Note: the PDK is modified. The flow below ran on IHP SG13G2 with a modified .lib file, in which the cells' delays, pin capacitances and power were randomly rescaled. The results are therefore not those of the original IHP SG13G2. The other PDK files (.lef, .gds, wire RC) are unchanged.

===== src/rtl/cam_capture_ctrl.sv =====
`default_nettype none
// ============================================================================
// Module   : cam_capture_ctrl
// Brief    : Camera byte-bus capture controller. Registers the parallel
//            camera bus, tracks frame/line framing, assembles RAW8 or RGB565
//            pixels and emits one write strobe per pixel with a contiguous
//            frame-relative address.
// Ports    : clk, reset_n                 - pixel clock, async active-low reset
//            enable, fmt                   - capture enable / pixel format
//                                            (both latched at vsync rise)
//            csi_data, csi_vsync, csi_hsync- camera bus
//            crop_x0, crop_y0, crop_w, crop_h - crop window
//            pix_data, pix_valid, pix_addr - pixel write port
//            frame_done, frame_cnt         - frame completion pulse / count
//            err_odd                       - sticky odd-byte RGB565 line error
// Config   : define CAM_CAPTURE_CROP_EN to enable the crop window; when it is
//            undefined the crop ports are ignored and every pixel is emitted.
// Revision : 1.0 - initial release
// ============================================================================
module cam_capture_ctrl #(
    parameter int DATA_W = 8,
    parameter int ADDR_W = 20,
    parameter int CNT_W  = 12
) (
    input  logic                clk,
    input  logic                reset_n,
    input  logic                enable,
    input  logic                fmt,
    input  logic [DATA_W-1:0]   csi_data,
    input  logic                csi_vsync,
    input  logic                csi_hsync,
    input  logic [CNT_W-1:0]    crop_x0,
    input  logic [CNT_W-1:0]    crop_y0,
    input  logic [CNT_W-1:0]    crop_w,
    input  logic [CNT_W-1:0]    crop_h,
    output logic [2*DATA_W-1:0] pix_data,
    output logic                pix_valid,
    output logic [ADDR_W-1:0]   pix_addr,
    output logic                frame_done,
    output logic [15:0]         frame_cnt,
    output logic                err_odd
);

    typedef enum logic [1:0] {
        ST_IDLE   = 2'd0,
        ST_VSYNC  = 2'd1,
        ST_ACTIVE = 2'd2
    } state_t;

    localparam logic [CNT_W-1:0]  C_CNT_ONE  = {{(CNT_W-1){1'b0}}, 1'b1};
    localparam logic [ADDR_W-1:0] C_ADDR_ONE = {{(ADDR_W-1){1'b0}}, 1'b1};

    state_t              r_state;
    logic [DATA_W-1:0]   r_data;
    logic                r_vsync;
    logic                r_vsync_d;
    logic                r_hsync;
    logic                r_hsync_d;
    logic                r_fmt;
    logic                r_phase;
    logic [DATA_W-1:0]   r_hi;
    logic [CNT_W-1:0]    r_x;
    logic [CNT_W-1:0]    r_y;
    logic [ADDR_W-1:0]   r_next_addr;

    logic                w_vs_rise;
    logic                w_vs_fall;
    logic                w_hs_rise;
    logic                w_hs_fall;
    logic                w_phase;
    logic [CNT_W-1:0]    w_x;
    logic                w_pix_done;
    logic [2*DATA_W-1:0] w_pix_word;
    logic                w_in_crop;
    logic                w_start;

    // ------------------------------------------------------------------------
    // Camera bus input register. The vsync history resets high so that a
    // reset released while vsync is already high is not mistaken for a frame
    // start: a genuine rise has to be seen low first.
    // ------------------------------------------------------------------------
    always_ff @(posedge clk or negedge reset_n) begin
        if (!reset_n) begin
            r_data    <= '0;
            r_vsync   <= 1'b1;
            r_vsync_d <= 1'b1;
            r_hsync   <= 1'b0;
            r_hsync_d <= 1'b0;
        end else begin
            r_data    <= csi_data;
            r_vsync   <= csi_vsync;
            r_vsync_d <= r_vsync;
            r_hsync   <= csi_hsync;
            r_hsync_d <= r_hsync;
        end
    end

    assign w_vs_rise = r_vsync & ~r_vsync_d;
    assign w_vs_fall = ~r_vsync & r_vsync_d;
    assign w_hs_rise = r_hsync & ~r_hsync_d;
    assign w_hs_fall = ~r_hsync & r_hsync_d;

    // The first byte of a line always starts a new pixel at x = 0, whatever
    // state the previous line left behind.
    assign w_phase    = w_hs_rise ? 1'b0 : r_phase;
    assign w_x        = w_hs_rise ? '0 : r_x;
    assign w_pix_done = r_hsync & (~r_fmt | w_phase);
    assign w_pix_word = r_fmt ? {r_hi, r_data} : {{DATA_W{1'b0}}, r_data};

    // A new frame is armed from IDLE or at the end of an active frame.
    assign w_start = w_vs_rise & enable & ((r_state == ST_IDLE) | (r_state == ST_ACTIVE));

`ifdef CAM_CAPTURE_CROP_EN
    logic [CNT_W-1:0] r_crop_x0;
    logic [CNT_W-1:0] r_crop_y0;
    logic [CNT_W-1:0] r_crop_w;
    logic [CNT_W-1:0] r_crop_h;
    logic [CNT_W:0]   w_x_end;
    logic [CNT_W:0]   w_y_end;

    always_ff @(posedge clk or negedge reset_n) begin
        if (!reset_n) begin
            r_crop_x0 <= '0;
            r_crop_y0 <= '0;
            r_crop_w  <= '0;
            r_crop_h  <= '0;
        end else if (w_start) begin
            r_crop_x0 <= crop_x0;
            r_crop_y0 <= crop_y0;
            r_crop_w  <= crop_w;
            r_crop_h  <= crop_h;
        end
    end

    // One extra bit so x0 + w near the counter limit does not wrap.
    assign w_x_end   = {1'b0, r_crop_x0} + {1'b0, r_crop_w};
    assign w_y_end   = {1'b0, r_crop_y0} + {1'b0, r_crop_h};
    assign w_in_crop = (w_x >= r_crop_x0) && ({1'b0, w_x} < w_x_end) &&
                       (r_y >= r_crop_y0) && ({1'b0, r_y} < w_y_end);
`else
    logic w_unused_crop;
    assign w_unused_crop = ^{crop_x0, crop_y0, crop_w, crop_h};
    assign w_in_crop     = 1'b1;
`endif

    // ------------------------------------------------------------------------
    // Framing FSM, pixel assembly and registered outputs.
    // ------------------------------------------------------------------------
    always_ff @(posedge clk or negedge reset_n) begin
        if (!reset_n) begin
            r_state     <= ST_IDLE;
            r_fmt       <= 1'b0;
            r_phase     <= 1'b0;
            r_hi        <= '0;
            r_x         <= '0;
            r_y         <= '0;
            r_next_addr <= '0;
            pix_data    <= '0;
            pix_valid   <= 1'b0;
            pix_addr    <= '0;
            frame_done  <= 1'b0;
            frame_cnt   <= '0;
            err_odd     <= 1'b0;
        end else begin
            pix_valid  <= 1'b0;
            frame_done <= 1'b0;

            case (r_state)
                ST_IDLE: begin
                    if (w_start) begin
                        r_state <= ST_VSYNC;
                    end
                end

                ST_VSYNC: begin
                    if (w_vs_fall) begin
                        r_state <= ST_ACTIVE;
                        r_phase <= 1'b0;
                        r_x     <= '0;
                    end
                end

                ST_ACTIVE: begin
                    if (w_vs_rise) begin
                        // Frame end wins over any line in flight; a half
                        // assembled pixel is simply dropped.
                        frame_done <= 1'b1;
                        frame_cnt  <= frame_cnt + 16'd1;
                        r_phase    <= 1'b0;
                        r_x        <= '0;
                        r_state    <= enable ? ST_VSYNC : ST_IDLE;
                    end else if (r_hsync) begin
                        if (w_pix_done) begin
                            r_phase <= 1'b0;
                            r_x     <= w_x + C_CNT_ONE;
                            if (w_in_crop) begin
                                pix_valid   <= 1'b1;
                                pix_data    <= w_pix_word;
                                pix_addr    <= r_next_addr;
                                r_next_addr <= r_next_addr + C_ADDR_ONE;
                            end
                        end else begin
                            r_phase <= 1'b1;
                            r_hi    <= r_data;
                            r_x     <= w_x;
                        end
                    end else if (w_hs_fall) begin
                        r_y <= r_y + C_CNT_ONE;
                        // Phase 1 at line end means a lone high byte was left.
                        if (r_phase) begin
                            err_odd <= 1'b1;
                        end
                        r_phase <= 1'b0;
                    end
                end

                default: begin
                    r_state <= ST_IDLE;
                end
            endcase

            if (w_start) begin
                r_fmt       <= fmt;
                r_y         <= '0;
                r_next_addr <= '0;
            end
        end
    end

endmodule
`default_nettype wire


===== config.mk =====
export PLATFORM = ihp-sg13g2
export DESIGN_NAME = cam_capture_ctrl
export DESIGN_NICKNAME = d
export VERILOG_FILES = /design/src/rtl/cam_capture_ctrl.sv
export SDC_FILE = /design/constraint.sdc
export NUM_CORES = 1
export LEC_CHECK = 0
export BUFFER_PORTS_ARGS = -buffer_cell sg13g2_buf_2
export CORE_MARGIN = 25
export CORE_UTILIZATION = 45
export DETAILED_ROUTE_END_ITERATION = 10
export GPL_ROUTABILITY_DRIVEN = 1
export HOLD_SLACK_MARGIN = 0.06
export LIB_FILES = /design/modified/sg13g2_stdcell_typ_1p20V_25C.lib
export PLACE_DENSITY = 0.69
export SETUP_SLACK_MARGIN = 0.4
export SLEW_MARGIN = 5
export SYNTH_ARGS = -nofsm -noshare
export SYNTH_HDL_FRONTEND = slang
export SYNTH_SLANG_ARGS = --single-unit

===== constraint.sdc =====
create_clock -name clk -period 1.15 [get_ports clk]
set_clock_uncertainty 0.1 [all_clocks]
set_input_delay 0.115 -clock clk [delete_from_list [all_inputs] [get_ports clk]]
set_output_delay 0.115 -clock clk [all_outputs]
set_load 0.02 [all_outputs]

===== ihp-sg13g2_excerpts/config.mk =====
# Excerpt of ihp-sg13g2/config.mk
# The design's config.mk overrides what is set with ?=.
export DONT_USE_CELLS += \
sg13g2_lgcp_1 \
sg13g2_sighold \
sg13g2_slgcp_1 \
sg13g2_dfrbp_2
export IO_PLACER_V ?= Metal2
export IO_PLACER_H ?= Metal3
export MIN_ROUTING_LAYER    ?= Metal2
export MAX_ROUTING_LAYER    ?= Metal5

===== ihp-sg13g2_excerpts/tech.lef =====
# Excerpt of ihp-sg13g2/lef/sg13g2_tech.lef
LAYER Metal1
  TYPE ROUTING ;
  DIRECTION HORIZONTAL ;
  PITCH 0.42 ;
  WIDTH 0.16 ;
END Metal1
LAYER Metal2
  TYPE ROUTING ;
  DIRECTION VERTICAL ;
  PITCH 0.48 ;
  WIDTH 0.20 ;
END Metal2
LAYER Metal3
  TYPE ROUTING ;
  DIRECTION HORIZONTAL ;
  PITCH 0.42 ;
  WIDTH 0.20 ;
END Metal3
LAYER Metal4
  TYPE ROUTING ;
  DIRECTION VERTICAL ;
  PITCH 0.48 ;
  WIDTH 0.20 ;
END Metal4
LAYER Metal5
  TYPE ROUTING ;
  DIRECTION HORIZONTAL ;
  PITCH 0.42 ;
  WIDTH 0.20 ;
END Metal5
# Excerpt of ihp-sg13g2/lef/sg13g2_stdcell.lef
SITE CoreSite
  CLASS CORE ;
  SIZE 0.48 BY 3.78 ;
END CoreSite

===== ihp-sg13g2_excerpts/setRC.tcl =====
# Excerpt of ihp-sg13g2/setRC.tcl
# Resistance in kohm and capacitance in pF, per um of wire. Final timing uses extracted values instead.
set_layer_rc -layer Metal2 -resistance 2.53519E-03 -capacitance 1.69121E-04
set_layer_rc -layer Metal3 -resistance 1.54329E-03 -capacitance 1.82832E-04
set_layer_rc -layer Metal4 -resistance 6.31424E-04 -capacitance 1.66454E-04
set_layer_rc -layer Metal5 -resistance 6.84051E-04 -capacitance 8.57431E-05
set_wire_rc -signal -resistance 2.07259E-03 -capacitance 1.73072E-04
set_wire_rc -clock -resistance 2.48603E-03 -capacitance 1.44812E-04

===== ihp-sg13g2_excerpts/modified/cells.lib =====
/* modified .lib: these are not the original PDK's values */
/* An excerpt, not the whole library; the values are the modified ones that the flow read. It holds,
   for a selection of cell families, the type with the most instances after synthesis of run 1. Some
   cells of the worst setup path after layout of run 1 are included. Delay tables are given for some
   arcs of that path, cut to the rows and columns near its slews and loads. Of an arc's conditions,
   only those that set its delay on the path are kept. The other tables are samples, cut to their
   first index points. Other cells, attributes and tables are omitted. */
/* /design/modified/sg13g2_stdcell_typ_1p20V_25C.lib (modified) */
library (sg13g2_stdcell_typ_1p20V_25C) {
  delay_model : table_lookup;
  capacitive_load_unit (1,pf);
  leakage_power_unit : "1pW";
  time_unit : "1ns";
  voltage_unit : "1V";
  input_threshold_pct_fall : 50;
  input_threshold_pct_rise : 50;
  nom_voltage : 1.2;
  output_threshold_pct_fall : 50;
  output_threshold_pct_rise : 50;
  slew_lower_threshold_pct_fall : 20;
  slew_lower_threshold_pct_rise : 20;
  slew_upper_threshold_pct_fall : 80;
  slew_upper_threshold_pct_rise : 80;
  power_lut_template (POWER_7x7ds1) {
    variable_1 : input_transition_time;
    variable_2 : total_output_net_capacitance;
  }
  lu_table_template (TIMING_DELAY_7x7ds1) {
    variable_1 : input_net_transition;
    variable_2 : total_output_net_capacitance;
  }
  power_lut_template (passive_POWER_7x1ds1) {
    variable_1 : input_transition_time;
  }
  cell (sg13g2_a21oi_1) {
    area : 9.072;
    cell_leakage_power : 56.0937;
    pin (Y) {
      direction : "output";
      function : "!((A1*A2)+B1)";
      timing () {
        related_pin : "A1";
        timing_sense : negative_unate;
        timing_type : combinational;
        cell_rise (TIMING_DELAY_7x7ds1) {
          index_1 ("0.0186, 0.0966");
          index_2 ("0.001, 0.0234, 0.039");
          values ( \
            "0.0534776, 0.203721, 0.306359", \
            "0.0828185, 0.240725, 0.343846" \
          );
        }
      }
    }
    pin (A1) {
      direction : "input";
      capacitance : 0.00319476;
    }
    pin (A2) {
      direction : "input";
      capacitance : 0.00323246;
    }
    pin (B1) {
      direction : "input";
      capacitance : 0.00305099;
    }
  }
  cell (sg13g2_and2_1) {
    area : 9.072;
    cell_leakage_power : 53.6679;
    pin (X) {
      direction : "output";
      function : "(A*B)";
      timing () {
        related_pin : "A";
        timing_sense : positive_unate;
        timing_type : combinational;
        cell_rise (TIMING_DELAY_7x7ds1) {
          index_1 ("0.0186, 0.0966");
          index_2 ("0.001, 0.0234");
          values ( \
            "0.0404415, 0.0824", \
            "0.0600772, 0.102629" \
          );
        }
      }
      internal_power () {
        related_pin : "B";
        rise_power (POWER_7x7ds1) {
          index_1 ("0.0186, 0.0966");
          index_2 ("0.001, 0.0234");
          values ( \
            "0.00858198, 0.00902399", \
            "0.00831123, 0.00870691" \
          );
        }
      }
    }
    pin (A) {
      direction : "input";
      capacitance : 0.00239001;
    }
    pin (B) {
      direction : "input";
      capacitance : 0.00238395;
    }
  }
  cell (sg13g2_buf_1) {
    area : 7.2576;
    pin (X) {
      direction : "output";
      function : "A";
      timing () {
        related_pin : "A";
        timing_sense : positive_unate;
        timing_type : combinational;
        cell_rise (TIMING_DELAY_7x7ds1) {
          index_1 ("0.0186, 0.0966");
          index_2 ("0.001, 0.0234");
          values ( \
            "0.0372757, 0.0864863", \
            "0.0622307, 0.111921" \
          );
        }
      }
    }
    pin (A) {
      direction : "input";
      capacitance : 0.00187861;
    }
  }
  cell (sg13g2_buf_8) {
    area : 23.5872;
    cell_leakage_power : 332.491;
    pin (X) {
      direction : "output";
      function : "A";
      timing () {
        related_pin : "A";
        timing_sense : positive_unate;
        timing_type : combinational;
        cell_rise (TIMING_DELAY_7x7ds1) {
          index_1 ("0.0186, 0.0966, 0.174");
          index_2 ("0.001, 0.1872, 0.312");
          values ( \
            "0.0419028, 0.0965332, 0.129434", \
            "0.0702589, 0.125771, 0.15856", \
            "0.088707, 0.145692, 0.17841" \
          );
        }
      }
    }
    pin (A) {
      direction : "input";
      capacitance : 0.0071096;
    }
  }
  cell (sg13g2_dfrbpq_1) {
    area : 48.9888;
    cell_leakage_power : 362.466;
    pin (Q) {
      direction : "output";
      function : "IQ";
    }
    pin (CLK) {
      direction : "input";
      capacitance : 0.00271429;
      internal_power () {
        rise_power (passive_POWER_7x1ds1) {
          index_1 ("0.0186, 0.0966");
          values ( \
            "0.0143608, 0.0138587" \
          );
        }
      }
    }
    pin (D) {
      direction : "input";
      capacitance : 0.00139123;
    }
    pin (RESET_B) {
      direction : "input";
      capacitance : 0.00498493;
    }
    ff (IQ,IQN) {
      clear : "RESET_B'";
      clocked_on : "CLK";
      next_state : "D";
    }
  }
  cell (sg13g2_dfrbpq_2) {
    area : 50.8032;
    pin (Q) {
      direction : "output";
      function : "IQ";
      timing () {
        related_pin : "CLK";
        timing_sense : non_unate;
        timing_type : rising_edge;
        cell_rise (TIMING_DELAY_7x7ds1) {
          index_1 ("0.0186, 0.0966");
          index_2 ("0.001, 0.0468, 0.078");
          values ( \
            "0.128959, 0.184219, 0.217759", \
            "0.157872, 0.213124, 0.246639" \
          );
        }
      }
    }
    pin (CLK) {
      direction : "input";
      capacitance : 0.00272348;
    }
    pin (D) {
      direction : "input";
      capacitance : 0.00139481;
    }
    pin (RESET_B) {
      direction : "input";
      capacitance : 0.00502811;
    }
    ff (IQ,IQN) {
      clear : "RESET_B'";
      clocked_on : "CLK";
      next_state : "D";
    }
  }
  cell (sg13g2_inv_1) {
    area : 5.4432;
    cell_leakage_power : 26.4613;
    pin (Y) {
      direction : "output";
      function : "!(A)";
      timing () {
        related_pin : "A";
        timing_sense : negative_unate;
        timing_type : combinational;
        cell_rise (TIMING_DELAY_7x7ds1) {
          index_1 ("0.0186, 0.0966");
          index_2 ("0.001, 0.0234");
          values ( \
            "0.0199478, 0.08235", \
            "0.0386384, 0.123558" \
          );
        }
      }
    }
    pin (A) {
      direction : "input";
      capacitance : 0.00246601;
    }
  }
  cell (sg13g2_mux2_1) {
    area : 18.144;
    cell_leakage_power : 88.682;
    pin (X) {
      direction : "output";
      function : "(!S*A0)+(S*A1)";
      timing () {
        related_pin : "S";
        timing_sense : negative_unate;
        timing_type : combinational;
        when : "(A0 * !A1)";
        cell_fall (TIMING_DELAY_7x7ds1) {
          index_1 ("0.0186, 0.0966");
          index_2 ("0.001, 0.0234");
          values ( \
            "0.158012, 0.23334", \
            "0.196071, 0.271317" \
          );
        }
      }
      internal_power () {
        related_pin : "S";
        rise_power (POWER_7x7ds1) {
          index_1 ("0.0186, 0.0966, 0.174");
          index_2 ("0.001, 0.0234");
          values ( \
            "0.011709, 0.0122", \
            "0.0115912, 0.0120573", \
            "0.011551, 0.0119257" \
          );
        }
      }
    }
    pin (A0) {
      direction : "input";
      capacitance : 0.00280836;
    }
    pin (A1) {
      direction : "input";
      capacitance : 0.00291346;
    }
    pin (S) {
      direction : "input";
      capacitance : 0.00510081;
    }
  }
  cell (sg13g2_nand2_1) {
    area : 7.2576;
    cell_leakage_power : 37.373;
    pin (Y) {
      direction : "output";
      function : "!(A*B)";
    }
    pin (A) {
      direction : "input";
      capacitance : 0.00277049;
    }
    pin (B) {
      direction : "input";
      capacitance : 0.002859;
    }
  }
  cell (sg13g2_nand3_1) {
    area : 9.072;
    pin (Y) {
      direction : "output";
      function : "!(A*B*C)";
      timing () {
        related_pin : "C";
        timing_sense : negative_unate;
        timing_type : combinational;
        cell_fall (TIMING_DELAY_7x7ds1) {
          index_1 ("0.0186, 0.0966");
          index_2 ("0.001, 0.0234");
          values ( \
            "0.0382912, 0.128984", \
            "0.0555382, 0.149921" \
          );
        }
      }
    }
    pin (A) {
      direction : "input";
      capacitance : 0.00276458;
    }
    pin (B) {
      direction : "input";
      capacitance : 0.00288911;
    }
    pin (C) {
      direction : "input";
      capacitance : 0.00286;
    }
  }
  cell (sg13g2_nor2_1) {
    area : 7.2576;
    cell_leakage_power : 52.2418;
    pin (Y) {
      direction : "output";
      function : "!(A+B)";
    }
    pin (A) {
      direction : "input";
      capacitance : 0.00328393;
    }
    pin (B) {
      direction : "input";
      capacitance : 0.00315258;
    }
  }
  cell (sg13g2_nor2_2) {
    area : 10.8864;
    pin (Y) {
      direction : "output";
      function : "!(A+B)";
      timing () {
        related_pin : "B";
        timing_sense : negative_unate;
        timing_type : combinational;
        cell_rise (TIMING_DELAY_7x7ds1) {
          index_1 ("0.0186, 0.0966");
          index_2 ("0.001, 0.0234, 0.039");
          values ( \
            "0.0242275, 0.0774674, 0.113081", \
            "0.0402362, 0.103929, 0.140342" \
          );
        }
      }
    }
    pin (A) {
      direction : "input";
      capacitance : 0.00626759;
    }
    pin (B) {
      direction : "input";
      capacitance : 0.00605267;
    }
  }
  cell (sg13g2_nor2b_2) {
    area : 12.7008;
    pin (Y) {
      direction : "output";
      function : "!(A+!B_N)";
      timing () {
        related_pin : "B_N";
        timing_sense : positive_unate;
        timing_type : combinational;
        cell_rise (TIMING_DELAY_7x7ds1) {
          index_1 ("0.0186, 0.0966");
          index_2 ("0.001, 0.0468");
          values ( \
            "0.0612747, 0.166906", \
            "0.0909355, 0.196659" \
          );
        }
      }
    }
    pin (A) {
      direction : "input";
      capacitance : 0.00612538;
    }
    pin (B_N) {
      direction : "input";
      capacitance : 0.00289491;
    }
  }
  cell (sg13g2_o21ai_1) {
    area : 9.072;
    cell_leakage_power : 83.5824;
    pin (Y) {
      direction : "output";
      function : "!((A1+A2)*B1)";
      timing () {
        related_pin : "A1";
        timing_sense : negative_unate;
        timing_type : combinational;
        cell_rise (TIMING_DELAY_7x7ds1) {
          index_1 ("0.0186, 0.0966");
          index_2 ("0.001, 0.0234, 0.039");
          values ( \
            "0.0528048, 0.176665, 0.261477", \
            "0.0753252, 0.202265, 0.287301" \
          );
        }
      }
    }
    pin (A1) {
      direction : "input";
      capacitance : 0.00333783;
    }
    pin (A2) {
      direction : "input";
      capacitance : 0.00330719;
    }
    pin (B1) {
      direction : "input";
      capacitance : 0.00317753;
    }
  }
  cell (sg13g2_or4_1) {
    area : 14.5152;
    cell_leakage_power : 94.3228;
    pin (X) {
      direction : "output";
      function : "(A+B+C+D)";
      timing () {
        related_pin : "A";
        timing_sense : positive_unate;
        timing_type : combinational;
        cell_rise (TIMING_DELAY_7x7ds1) {
          index_1 ("0.0186, 0.0966, 0.174");
          index_2 ("0.001, 0.0234, 0.039");
          values ( \
            "0.043232, 0.0878022, 0.116081", \
            "0.0708032, 0.115276, 0.143564", \
            "0.0898554, 0.135118, 0.163303" \
          );
        }
      }
    }
    pin (A) {
      direction : "input";
      capacitance : 0.00297603;
    }
    pin (B) {
      direction : "input";
      capacitance : 0.00287172;
    }
    pin (C) {
      direction : "input";
      capacitance : 0.00283405;
    }
    pin (D) {
      direction : "input";
      capacitance : 0.00273963;
    }
  }
  cell (sg13g2_xnor2_1) {
    area : 14.5152;
    cell_leakage_power : 95.4358;
    pin (Y) {
      direction : "output";
      function : "!(A^B)";
      timing () {
        related_pin : "A";
        timing_sense : non_unate;
        timing_type : combinational;
        cell_rise (TIMING_DELAY_7x7ds1) {
          index_1 ("0.0186, 0.0966, 0.174");
          index_2 ("0.001, 0.0234");
          values ( \
            "0.0391652, 0.134219", \
            "0.0589952, 0.15738", \
            "0.071314, 0.177384" \
          );
        }
      }
    }
    pin (A) {
      direction : "input";
      capacitance : 0.00505961;
    }
    pin (B) {
      direction : "input";
      capacitance : 0.00457948;
    }
  }
}

# results with the modified .lib
Word level (Yosys, flattened, before mapping)
Cells that the tools add are included.

Add/sub/neg operators: 2. Multiply operators: 0. Div/mod/pow operators: 0. Magnitude comparators: 0. Equal/unequal tests: 7. Shift-type cells: 0. Muxes and demuxes: 24. Bitwise logic cells: 16. Reductions and logical operators: 12.

Operators with widths (count): 2-to-1 mux 20 bit (5); adder 20 x 1 -> 20 bit (second input constant) (1); adder 16 x 1 -> 16 bit (second input constant) (1); 2-to-1 mux 16 bit (1); 2-to-1 mux 1 bit (13); AND reduction 4 bit (3); nonzero test 2 bit (4); AND 1 bit (7); inverter 1 bit (7); 2-to-1 mux 2 bit (3); inequality test 2 bit (second input constant) (3); one-hot mux 2 bit (3 select lines) (1); AND reduction 3 bit (2); AND reduction 5 bit (1); inequality test 4 bit (second input constant) (1); == test 2 x 1 -> 1 bit (second input constant) (1); == test 2 bit (second input constant) (1); zero test 2 bit (1); inequality test 2 x 1 -> 1 bit (second input constant) (1); OR 1 bit (2); one-hot mux 1 bit (2 select lines) (1); AND reduction 2 bit (1).

Bits in registers: 99. Bits in latches: 0. Bits in writable memories: 0. ROM bits: 0. Input bits: 62. Output and inout port bits: 55. Logic and storage cells: 77. Memories: 0.

Logic depth before layout (Yosys ltp)
Gate-level depths: netlist of run 1.

Depth after elaboration: 10. Mapped depth: 7. Mapped depth without buffers: 4.

Least setup slack after synthesis of run 1
No wires, ideal clock.

Kind: flip-flop to flip-flop. Start point: register r_next_addr[3]. End point: register r_next_addr[9]. Setup time: 95 ps. Arrival time: 747 ps. Required time: 955 ps. Setup slack: 208 ps. Stages on the path, launching flop included: 7. Path buffers: 2. Clock period less this slack: 942 ps. Cells stage by stage: dfrbpq_1 -> and4_1 -> nand4_1 -> buf_2 -> buf_4 -> nor4_1 -> mux2_1.

Cells in the longest elaborated chain, start to end: 6.

Ends and longest elaborated chain: start, declared (line 64) `logic [ADDR_W-1:0] r_next_addr;`; start signal, assigned (line 200) `r_next_addr <= r_next_addr + C_ADDR_ONE;`; adder 20 x 1 -> 20 bit (line 200); 2-to-1 mux 20 bit (line 193) `if (w_pix_done) begin`; 2-to-1 mux 20 bit (line 192) `end else if (r_hsync) begin`; 2-to-1 mux 20 bit (line 184) `if (w_vs_rise) begin`; 2-to-1 mux 20 bit (line 168) `case (r_state)`; 2-to-1 mux 20 bit (line 222) `if (w_start) begin`.

Every way passes these cells. The select of a mux whose other input is x is not followed. A chain may end at the register's enable or synchronous reset.

Final worst setup path of run 1
Start point: register r_state[1]. End point: register pix_addr[8].

Cells in the longest elaborated chain, start to end: 2.

Ends and longest elaborated chain: start, declared (line 53) `state_t r_state;`; start signal, assigned (line 191) `r_state <= enable ? ST_VSYNC : ST_IDLE;`; == test 2 bit (line 168); AND reduction 4 bit (no line); end signal, assigned (line 199) `pix_addr <= r_next_addr;`; end, declared (line 38) `output logic [ADDR_W-1:0] pix_addr,`.

Every way passes these cells.

Use of the excerpt's cells after synthesis of run 1
Instances and area: dfrbpq_1 (count 99, area of all instances 4849.9 µm²); mux2_1 (count 60, area of all instances 1088.6 µm²); nor2_1 (count 24, area of all instances 174.2 µm²); and2_1 (count 20, area of all instances 181.4 µm²); inv_1 (count 16, area of all instances 87.1 µm²); nand2_1 (count 13, area of all instances 94.3 µm²); xnor2_1 (count 11, area of all instances 159.7 µm²); nand3_1 (count 8, area of all instances 72.6 µm²); o21ai_1 (count 8, area of all instances 72.6 µm²); buf_8 (count 5, area of all instances 117.9 µm²); buf_1 (count 5, area of all instances 36.3 µm²); a21oi_1 (count 4, area of all instances 36.3 µm²); nor2_2 (count 3, area of all instances 32.7 µm²); or4_1 (count 1, area of all instances 14.5 µm²); nor2b_2 (count 1, area of all instances 12.7 µm²); other types (16) (count 64, area of all instances 729.4 µm²); total (count 342, area of all instances 7760.2 µm²).

Cell delays on the worst setup path of the routed design of run 1
With extracted wires. A load is pins plus wire; the timer also models wire resistance, so a delay can differ from the table's value at that load.

Kind: flip-flop to flip-flop. Clock arrival at the launching flip-flop: 0.2217 ns.

Arc by arc: dfrbpq_2 (timing arc CLK -> Q, edge in and out rise -> rise, wire delay to the input 0.0000 ns, input transition 0.0262 ns, output load 0.0086 pF, arc delay 0.1409 ns); nor2b_2 (timing arc B_N -> Y, edge in and out rise -> rise, wire delay to the input 0.0002 ns, input transition 0.0249 ns, output load 0.0191 pF, arc delay 0.1052 ns); nand3_1 (timing arc C -> Y, edge in and out rise -> fall, wire delay to the input 0.0002 ns, input transition 0.0747 ns, output load 0.0133 pF, arc delay 0.1020 ns); nor2_2 (timing arc B -> Y, edge in and out fall -> rise, wire delay to the input 0.0002 ns, input transition 0.0891 ns, output load 0.0134 pF, arc delay 0.0733 ns); buf_1 (timing arc A -> X, edge in and out rise -> rise, wire delay to the input 0.0001 ns, input transition 0.0625 ns, output load 0.0067 pF, arc delay 0.0639 ns); buf_2 (timing arc A -> X, edge in and out rise -> rise, wire delay to the input 0.0001 ns, input transition 0.0281 ns, output load 0.0138 pF, arc delay 0.0601 ns); buf_8 (timing arc A -> X, edge in and out rise -> rise, wire delay to the input 0.0003 ns, input transition 0.0291 ns, output load 0.0541 pF, arc delay 0.0607 ns); mux2_1 (timing arc S -> X, edge in and out rise -> fall, wire delay to the input 0.0016 ns, input transition 0.0295 ns, output load 0.0068 pF, arc delay 0.1826 ns).

Arrival time: 1.0132 ns. Required time: 1.1787 ns. Setup slack: 0.1655 ns.

# results with the modified .lib
==> flow_metrics.py, run 1 <==
metrics = {
    "run_status": {
        "status": "finished with violations",
        "violations": "max-fanout violations",
    },
    "power_and_ir_drop": {
        "peakVddDrop_v": 0.01015,
        "power_mw": 11.40,
        "pwr_density_cell_nw_per_um2": 1088,
        "p_leak_nw": 270.1,
    },
    "detailed_routing": {
        "post_drt_wl_per_cell_um": 27.52,
        "finalWirelength_mm": 14.64,
        "initialDrtViolationCount": 164,
        "vias": 3135,
        "drc_errors": 0,
        "dr.pass1.iters": 4,
        "drt.antenna.violating_nets": 0,
        "vias_per_cell": 5.893,
    },
    "cells_and_area": {
        "final_cells": 532,
        "multi_input_area_sq_um": 2887,
        "final_common_cell": "buf_2",
        "regArea_sq_um": 4881,
        "drive_gt1_frac": 0.3985,
        "final_cell_mix": "buf_2 (88), dfrbpq_1 (82), mux2_1 (60)",
        "final_area_sq_um": 10470,
        "fin_nets": 581,
        "fill_cells": 787,
        "antenna_cells": 0,
        "area_growth_pct": 34.98,
    },
    "placed_design": {
        "dp_hpwl_mm": 9.758,
        "dp_slack_ps": 90.68,
        "place.gp.congestion": 0.4914,
        "place_area_sq_um": 8660,
        "dp_cells": 440,
        "port_buffers": 68,
    },
    "setup_path": {
        "worstReg2RegStart": "r_state[1]$_DFFE_PN0P_",
        "slowest_delay_ps": 180,
        "end_kind": "register",
        "criticalPathCategory": "register to register",
        "rr_worst_depth": 7,
        "slowest_stage": "mux2_1",
        "start_kind": "register",
        "required_ps": 1180,
        "arrival_ps": 1010,
        "cp_max_fo": 8,
        "path_cells": "nor2b_2 > nand3_1 > nor2_2 > buf_1 > buf_2 > buf_8 > mux2_1",
        "ff2ff_setup_slack_ps": 170,
        "timing.rr.end": "pix_addr[8]$_DFFE_PN0P_",
    },
    "cts": {
        "cts_root_buffer": "buf_4",
        "cts_buffers": 17,
        "cts_tree": "built",
        "clkSlewWorstSetupHoldPaths_ps": 30,
        "h-tree-depth": 4,
        "clk_latency_ps": 230,
        "clk_path_buf_depth": 2,
        "clock_sinks": 99,
        "cts_hold_buf": 12,
    },
    "synthesis": {
        "ys_types": 31,
        "synth_nets": 404,
        "synth_top_flop_cell": "dfrbpq_1",
        "ys_seq_elements": 99,
        "ys_seq_area_frac": 0.6250,
        "yosys_warnings": 1,
        "synth.cell_area_sq_um": 7760,
        "avgSynthCellArea_sq_um": 22.69,
        "syn_inst": 342,
    },
    "floorplan": {
        "start_util": 0.4625,
        "ioPinCount": 117,
        "fp.dieH_um": 181.3,
        "die_width_um": 181.3,
        "taps": 0,
        "coreArea_sq_um": 16780,
        "die_area_sq_um": 32880,
        "rows": 34,
    },
    "global_route": {
        "grt_usage": 0.05995,
        "grt_pass1_wl_mm": 22.70,
        "antenna_found_initial": 0,
        "grt.overflow.total": 0,
        "grt_pass1_vias": 3393,
        "grt_max_degree": 17,
    },
    "timing": {
        "layout_setup_ws_ps": 165.5,
        "setup_tns_ps": 0,
        "setup_viol": 0,
        "final.period_utilization": 0.8561,
        "slew_viol_final": 0,
        "fin_crit_ps": 984.5,
        "drv_fanout": 1,
        "rsz0062_at_grt": "true",
        "slew_headroom": 0.9151,
        "hold_viol": 0,
        "fmax_ghz": 1.016,
        "worst_pin_slew_ps": 213.0,
    },
    "worst_hold_path": {
        "min_to": "r_state[0]$_DFFE_PN0P_",
        "hold_class": "input port to register",
        "hold_path_depth": 4,
        "hp-start": "enable",
    },
    "flow_run": {
        "maxCapViolations": 0,
    },
}
==> cell families (layout without fill, tap and decap cells) <==
logic type | count (synthesis) | after routing | synth area share
compound gates | 13 | 13 | 0.01543
buf+inv | 31 | 221 | 0.03811
mux | 60 | 60 | 0.1403
xor+xnor | 16 | 16 | 0.02993
flops | 99 | 99 | 0.6250
simple gates | 123 | 123 | 0.1513
==> flip-flops by register name, indices dropped and copies added, names as in the netlist, 2 cells and up <==
name         cells
r_next_addr     20
r_data           8
r_hi             8
pix_data        16
r_state          2
pix_addr        20
frame_cnt       16
==> synthesized netlist by cell type, types with 3 or more instances <==
cell type | n | area share
nand3b_1 | 3 | 0.0049
o21ai_1 | 8 | 0.0094
nand2b_1 | 5 | 0.0058
xnor2_1 | 11 | 0.021
nor4_1 | 10 | 0.014
mux2_1 | 60 | 0.14
inv_1 | 16 | 0.011
xor2_1 | 5 | 0.0094
nand3_1 | 8 | 0.0094
and4_1 | 6 | 0.011
dfrbpq_1 | 99 | 0.62
and2_1 | 20 | 0.023
nor2_1 | 24 | 0.022
buf_1 | 5 | 0.0047
nor2_2 | 3 | 0.0042
nor2b_1 | 3 | 0.0035
nor3_1 | 11 | 0.013
buf_8 | 5 | 0.015
nand2_1 | 13 | 0.012
a21oi_1 | 4 | 0.0047
nand4_1 | 10 | 0.014
==> layout make-up <==
class / count / area share
Inverter: 17 / 0.01005
Multi-Input combinational cell: 212 / 0.2756
Clock buffer: 32 / 0.05682
Sequential cell: 99 / 0.4660
Timing Repair Buffer: 172 / 0.1916
==> through the flow <==
| stage | util | hold slack (ps) |
|---|---|---|
| 6_report | 0.6242 | 28.70 |
| 3_3_place_gp | 0.5161 | 72.66 |
| 2_1_floorplan | - | 39.82 |
| 4_1_cts | 0.6091 | 23.18 |
| 3_5_place_dp | 0.5161 | 76.52 |
| 5_1_grt | 0.6242 | 44.08 |
==> timing repair <==
item	in CTS	in global routing
setup buffers	38	10
gates resized for setup	87	26
pin swaps	33	12
endpoints found under the hold margin	21	1
setup endpoints to repair	82	95
==> metal layers <==
metal,routed length [um],up-vias,share of wire,track usage
Metal1,-,1643,-,-
Metal2,8249,1433,0.56,0.1552
Metal3,6086,59,0.42,0.09135
Metal4,306,0,0.021,0.0004027
Metal5,0,-,0,0
==> report_power, final <==
| group | total (mW) | internal, mW | switching (mW) |
|---|---|---|---|
| Sequential | 7.20 | 7.00 | 0.194 |
| Clock | 2.74 | 1.91 | 0.837 |
| Combinational | 1.46 | 0.827 | 0.633 |
==> critical path: cells and delay by family (launching register included) <==
family | cells | cell delay (ps)
multiplexers | 1 | 180
AND/OR/NAND/NOR | 3 | 280
flip-flops | 1 | 140
buffers and inverters | 3 | 180
==> worst max path at each step <==
stage               slack, ps  depth (start not counted)                       start                           to
floorplan                 220                          5           r_vsync$_DFF_PN1_          r_hi[0]$_DFFE_PN0P_
global placement          110                          5  r_next_addr[2]$_DFFE_PN0P_  r_next_addr[18]$_DFFE_PN0P_
detailed placement         90                          6      r_state[1]$_DFFE_PN0P_     pix_data[12]$_DFFE_PN0P_
CTS                       230                          6      r_state[1]$_DFFE_PN0P_  r_next_addr[14]$_DFFE_PN0P_
global route              100                          7      r_state[1]$_DFFE_PN0P_      pix_addr[8]$_DFFE_PN0P_
finish                    170                          7      r_state[1]$_DFFE_PN0P_      pix_addr[8]$_DFFE_PN0P_
Note: power is estimated with default switching activity, not from simulation.
==> run 2, diff against run 1 <==
- CORE_UTILIZATION: 45 -> 24
- MAX_ROUTING_LAYER: unset -> Metal4
- PLACE_DENSITY: 0.69 -> 0.4
# results with the modified .lib
==> run 2 against run 1 <==
The flow still finishes with violations (max-fanout violations). Critical path type unchanged. Highest routed layer unchanged. Sequential share of layout area fell by 3.0 points. Largest cell class unchanged. Clock-buffer cell count did not move. Final area rose by 6.7%. Clock power rose by 55%. Register-to-register slack got worse by 30 ps.
==> flow_metrics.py, run 2 (synthesis results as in run 1) <==
metrics = {
    "worst_hold_path": {
        "hold_path_depth": 3,
        "hold_class": "input port to register",
    },
    "timing": {
        "drv_fanout": 1,
        "hold_viol": 0,
        "setup_viol": 0,
        "worst_pin_slew_ps": 204.7,
        "holdWs_ps": 22.83,
        "slew_headroom": 0.9184,
        "rsz0062_at_grt": "true",
        "fin_crit_ps": 1010,
        "layout_setup_ws_ps": 140.4,
        "setup_tns_ps": 0,
        "final.period_utilization": 0.8779,
        "slew_viol_final": 0,
        "fmax_ghz": 0.9905,
    },
    "cells_and_area": {
        "fin_util": 0.3512,
        "final_common_cell": "buf_2",
        "final_area_sq_um": 11170,
        "final_cells": 561,
        "antenna_cells": 0,
        "area_growth_pct": 43.96,
        "multi_input_area_sq_um": 2867,
        "top_regs": "pix_addr x20, r_next_addr x20",
        "fin_nets": 610,
        "fill_cells": 2000,
        "regArea_sq_um": 4873,
        "drive_gt1_frac": 0.3797,
        "final_cell_mix": "buf_2 (91), dfrbpq_1 (86), buf_1 (68)",
    },
    "cts": {
        "clk_path_buf_depth": 2,
        "clkSlewWorstSetupHoldPaths_ps": 20,
        "cts_tree": "built",
        "cts_buffers": 17,
        "clk_latency_ps": 190,
        "cts_hold_buf": 11,
        "cts_root_buffer": "buf_8",
        "clock_sinks": 99,
        "h-tree-depth": 4,
    },
    "setup_path": {
        "criticalPathCategory": "register to register",
        "end_kind": "register",
        "arrival_ps": 1010,
        "crit_family": "simple AND/OR/NAND/NOR gates",
        "critical_path_buf_inv_count": 4,
        "cp_max_fo": 4,
        "path_cells": "and4_1 > nand4_1 > buf_8 > buf_16 > buf_8 > buf_8 > nor3_2 > mux2_1",
        "start_kind": "register",
        "ff2ff_setup_slack_ps": 140,
        "crit_top_cell": "buf_8",
        "slowest_delay_ps": 190,
        "slowest_stage": "mux2_1",
        "rr_worst_depth": 8,
        "cp.depth": 8,
        "required_ps": 1150,
    },
    "power_and_ir_drop": {
        "peakVddDrop_v": 0.009398,
        "pwr_density_cell_nw_per_um2": 1163,
        "p_leak_nw": 770.1,
        "power_mw": 12.99,
    },
    "floorplan": {
        "ioPinCount": 117,
        "die_width_um": 229.8,
        "start_util": 0.2440,
        "coreArea_sq_um": 31810,
        "die_area_sq_um": 52810,
        "rows": 47,
        "fp.dieH_um": 229.8,
        "taps": 0,
    },
    "global_route": {
        "antenna_found_initial": 0,
        "grt_usage": 0.05738,
        "grt_pass1_vias": 3436,
        "grt.overflow.total": 0,
        "grt_max_degree": 17,
        "grt_pass1_wl_mm": 24.31,
    },
    "detailed_routing": {
        "drc_errors": 0,
        "initialDrtViolationCount": 70,
        "drt.antenna.violating_nets": 0,
        "post_drt_wl_per_cell_um": 28.37,
        "finalWirelength_mm": 15.92,
        "vias": 3103,
        "vias_per_cell": 5.531,
        "dr.pass1.iters": 4,
    },
    "placed_design": {
        "place.gp.congestion": 0.6033,
        "port_buffers": 68,
        "dp_hpwl_mm": 11.13,
        "place_area_sq_um": 8686,
        "dp_slack_ps": 61.32,
        "dp_cells": 443,
    },
    "flow_run": {
        "maxCapViolations": 0,
    },
    "run_status": {
        "violations": "max-fanout violations",
        "status": "finished with violations",
    },
}
==> run 2: cell count changes in the layout (fill, tap and decap cells not counted), sizes merged <==
| cell | change |
|---|---|
| dlygate4sd2 | -1 |
| buf | +30 |
==> run 2: worst paths after layout <==
path | start | endpoint
worst max-delay path | r_next_addr[3]$_DFFE_PN0P_ | r_next_addr[6]$_DFFE_PN0P_
min in group asynchronous | reset_n | pix_addr[14]$_DFFE_PN0P_
worst min-delay path | enable | r_state[0]$_DFFE_PN0P_
worst max register to register | r_next_addr[3]$_DFFE_PN0P_ | r_next_addr[6]$_DFFE_PN0P_
worst min register to register | frame_cnt[15]$_DFFE_PN0P_ | frame_cnt[15]$_DFFE_PN0P_
max in group asynchronous | reset_n | r_hsync$_DFF_PN0_
==> run 2: power breakdown <==
part / internal [mW] / switching, mW
combinational: 0.903 / 0.651
sequential: 7.01 / 0.175
clock: 3.24 / 1.02
==> run 2: area by class of cell <==
class | instances | share of cell area
repair buffers | 201 | 0.2123
clock buffers | 32 | 0.08527
flip-flops and latches | 99 | 0.4363
inverters | 17 | 0.009583
multi-input cells | 212 | 0.2566
==> run 2: metal layers <==
| metal | GRT usage | vias up | wire length (um) |
|---|---|---|---|
| Metal1 | - | 1698 | - |
| Metal2 | 0.1003 | 1379 | 8492 |
| Metal3 | 0.06844 | 26 | 7243 |
| Metal4 | 0.0004188 | 0 | 179 |
| Metal5 | - | - | 0 |
==> run 2: worst register-to-register path: cells and delay by family (launching register included) <==
kind | cells | stage delay [ps]
mux | 1 | 190
flops | 1 | 140
buf+inv | 4 | 230
simple gates | 3 | 260
==> run 2: repair_timing <==
| item | 4_1_cts | 5_1_grt |
|---|---|---|
| endpoints found under the setup margin | 82 | 85 |
| hold endpoints to repair | 12 | 1 |
| pin swaps | 30 | 18 |
| resized for setup | 93 | 28 |
| gates cloned | 0 | 0 |
| setup buffers | 60 | 15 |
==> run 3, diff against run 2 <==
- BUFFER_PORTS_ARGS: -buffer_cell sg13g2_buf_2 -> -buffer_cell sg13g2_buf_4
- CORE_ASPECT_RATIO: unset -> 0.6
- CTS_CLUSTER_DIAMETER: unset -> 60
# results with the modified .lib
==> run 3 against run 2 <==
The run still ends with max-fanout violations unresolved. Critical path depth decreased by 2. Non-clock buffer count decreased by 20. Clock-buffer cell count unchanged. Sequential share of layout area decreased by 0.36 points. Highest routed layer unchanged.
==> flow_metrics.py, run 3 (synthesis results as in run 1) <==
metrics = {
    "detailed_routing": {
        "initialDrtViolationCount": 91,
        "dr.max_layer_used": "Metal4",
        "finalWirelength_mm": 16.13,
        "vias_per_cell": 5.597,
        "route.metal3.wl_mm": 8.066,
        "drt.antenna.violating_nets": 0,
        "vias": 3028,
        "wl_metal2_mm": 8.033,
        "dr.pass1.iters": 4,
        "post_drt_wl_per_cell_um": 29.82,
        "wl_metal4_um": 34,
        "drc_errors": 0,
    },
    "power_and_ir_drop": {
        "p_leak_nw": 758.8,
        "peakVddDrop_v": 0.01316,
        "power_mw": 13.25,
        "pwr_density_cell_nw_per_um2": 1176,
    },
    "cts": {
        "clkSlewWorstSetupHoldPaths_ps": 20,
        "clk_path_buf_depth": 2,
        "cts_hold_buf": 11,
        "h-tree-depth": 4,
        "cts_tree": "built",
        "cts_buffers": 17,
        "cts_root_buffer": "buf_8",
        "clk_latency_ps": 200,
        "clock_sinks": 99,
    },
    "floorplan": {
        "rows": 36,
        "coreArea_sq_um": 31480,
        "fp.dieH_um": 189.3,
        "die_area_sq_um": 53400,
        "ioPinCount": 117,
        "die_width_um": 282.1,
        "start_util": 0.2465,
        "taps": 0,
    },
    "run_status": {
        "status": "finished with violations",
        "violations": "max-fanout violations",
    },
    "timing": {
        "fmax_ghz": 0.9961,
        "worst_pin_slew_ps": 200.4,
        "layout_setup_ws_ps": 146.1,
        "hold_viol": 0,
        "final.period_utilization": 0.8730,
        "setup_tns_ps": 0,
        "slew_viol_final": 0,
        "holdWs_ps": 52.50,
        "slew_headroom": 0.9201,
        "rsz0062_at_grt": "true",
        "fin_crit_ps": 1004,
        "drv_fanout": 1,
        "setup_viol": 0,
    },
    "cells_and_area": {
        "final_common_cell": "dfrbpq_1",
        "top_regs": "pix_addr x20, r_next_addr x20",
        "fin_nets": 590,
        "drive_gt1_frac": 0.3604,
        "antenna_cells": 0,
        "fin_util": 0.3581,
        "final_cell_mix": "dfrbpq_1 (84), buf_4 (83), mux2_1 (60)",
        "fill_cells": 1955,
        "area_growth_pct": 45.27,
    },
    "placed_design": {
        "dp_slack_ps": 49.93,
        "place.gp.congestion": 0.6039,
        "dp_hpwl_mm": 11.58,
        "port_buffers": 68,
    },
    "worst_hold_path": {
        "hold_class": "input port to register",
        "hp-start": "enable",
    },
    "setup_path": {
        "cp_max_fo": 7,
        "required_ps": 1150,
        "slowest_stage": "mux2_1",
        "slowest_delay_ps": 210,
        "start_kind": "register",
        "cp-startpoint": "r_state[1]$_DFFE_PN0P_",
        "worstReg2RegStart": "r_state[1]$_DFFE_PN0P_",
        "criticalPathCategory": "register to register",
        "arrival_ps": 1000,
        "end_kind": "register",
        "path_cells": "nor2b_2 > nand4_1 > buf_4 > buf_8 > nor4_2 > mux2_1",
    },
    "global_route": {
        "antenna_found_initial": 0,
        "grt_pass1_wl_mm": 24.49,
        "grt_pass1_vias": 3388,
        "grt.overflow.total": 0,
        "grt_usage": 0.05556,
        "grt_max_degree": 17,
    },
    "flow_run": {
        "maxCapViolations": 0,
    },
}
## run 3: changes by cell type in the layout (fill, tap and decap cells not counted), moves of 3 or more
cell and change:
buf_4 +70, buf_16 +3, buf_2 -71, buf_8 -13, nor2_1 +4, nor2_2 -4, buf_1 -9
## run 3: timing repair
item / in CTS / in global routing
gates resized for setup: 74 / 24
endpoints found under the hold margin: 12 / 1
endpoints found under the setup margin: 83 / 88
pin swaps: 18 / 17
setup buffers: 31 / 16
## run 3: power breakdown
group	total [mW]	internal, mW	switching, mW
clock network	4.28	3.24	1.04
logic	1.77	1.12	0.656
registers	7.20	7.01	0.192
## run 3: final timing paths
check	endpoint	slack (ps)	cells past startpoint
setup / recovery	r_next_addr[14]$_DFFE_PN0P_	150	6
hold reg to reg	r_vsync_d$_DFF_PN1_	70	0
setup reg to reg	r_next_addr[14]$_DFFE_PN0P_	150	6
max in group asynchronous	r_hi[7]$_DFFE_PN0P_	610	3
hold / removal	r_state[0]$_DFFE_PN0P_	50	4
min in group asynchronous	r_next_addr[16]$_DFFE_PN0P_	90	2
## run 3: per-stage QoR
step                instance area [sq um]  cells
finish                              11270    541
floorplan                            8047    342
global route                        11270    541
detailed placement                   9110    451
global placement                     9110    451
CTS                                 11010    525
## run 3: area by class of cell
class	instances	area, sq um	share of cell area
Clock buffer	32	952.6	0.08450
Inverter	17	105.2	0.009335
Multi-Input combinational cell	212	2830	0.2511
Sequential cell	99	4877	0.4326
Timing Repair Buffer	181	2508	0.2224
## run 3: critical path, delay by kind of cell, from the launching register on
family	cells	cell delay, ps
flip-flops	1	150
multiplexers	1	210
AND/OR/NAND/NOR	3	290
buffers and inverters	2	150
## run 3: metal layers
| layer | vias up | global-route usage |
|---|---|---|
| Metal5 | - | - |
| Metal4 | 0 | 0 |
| Metal3 | 10 | 0.07353 |
| Metal2 | 1365 | 0.08826 |
| Metal1 | 1653 | - |
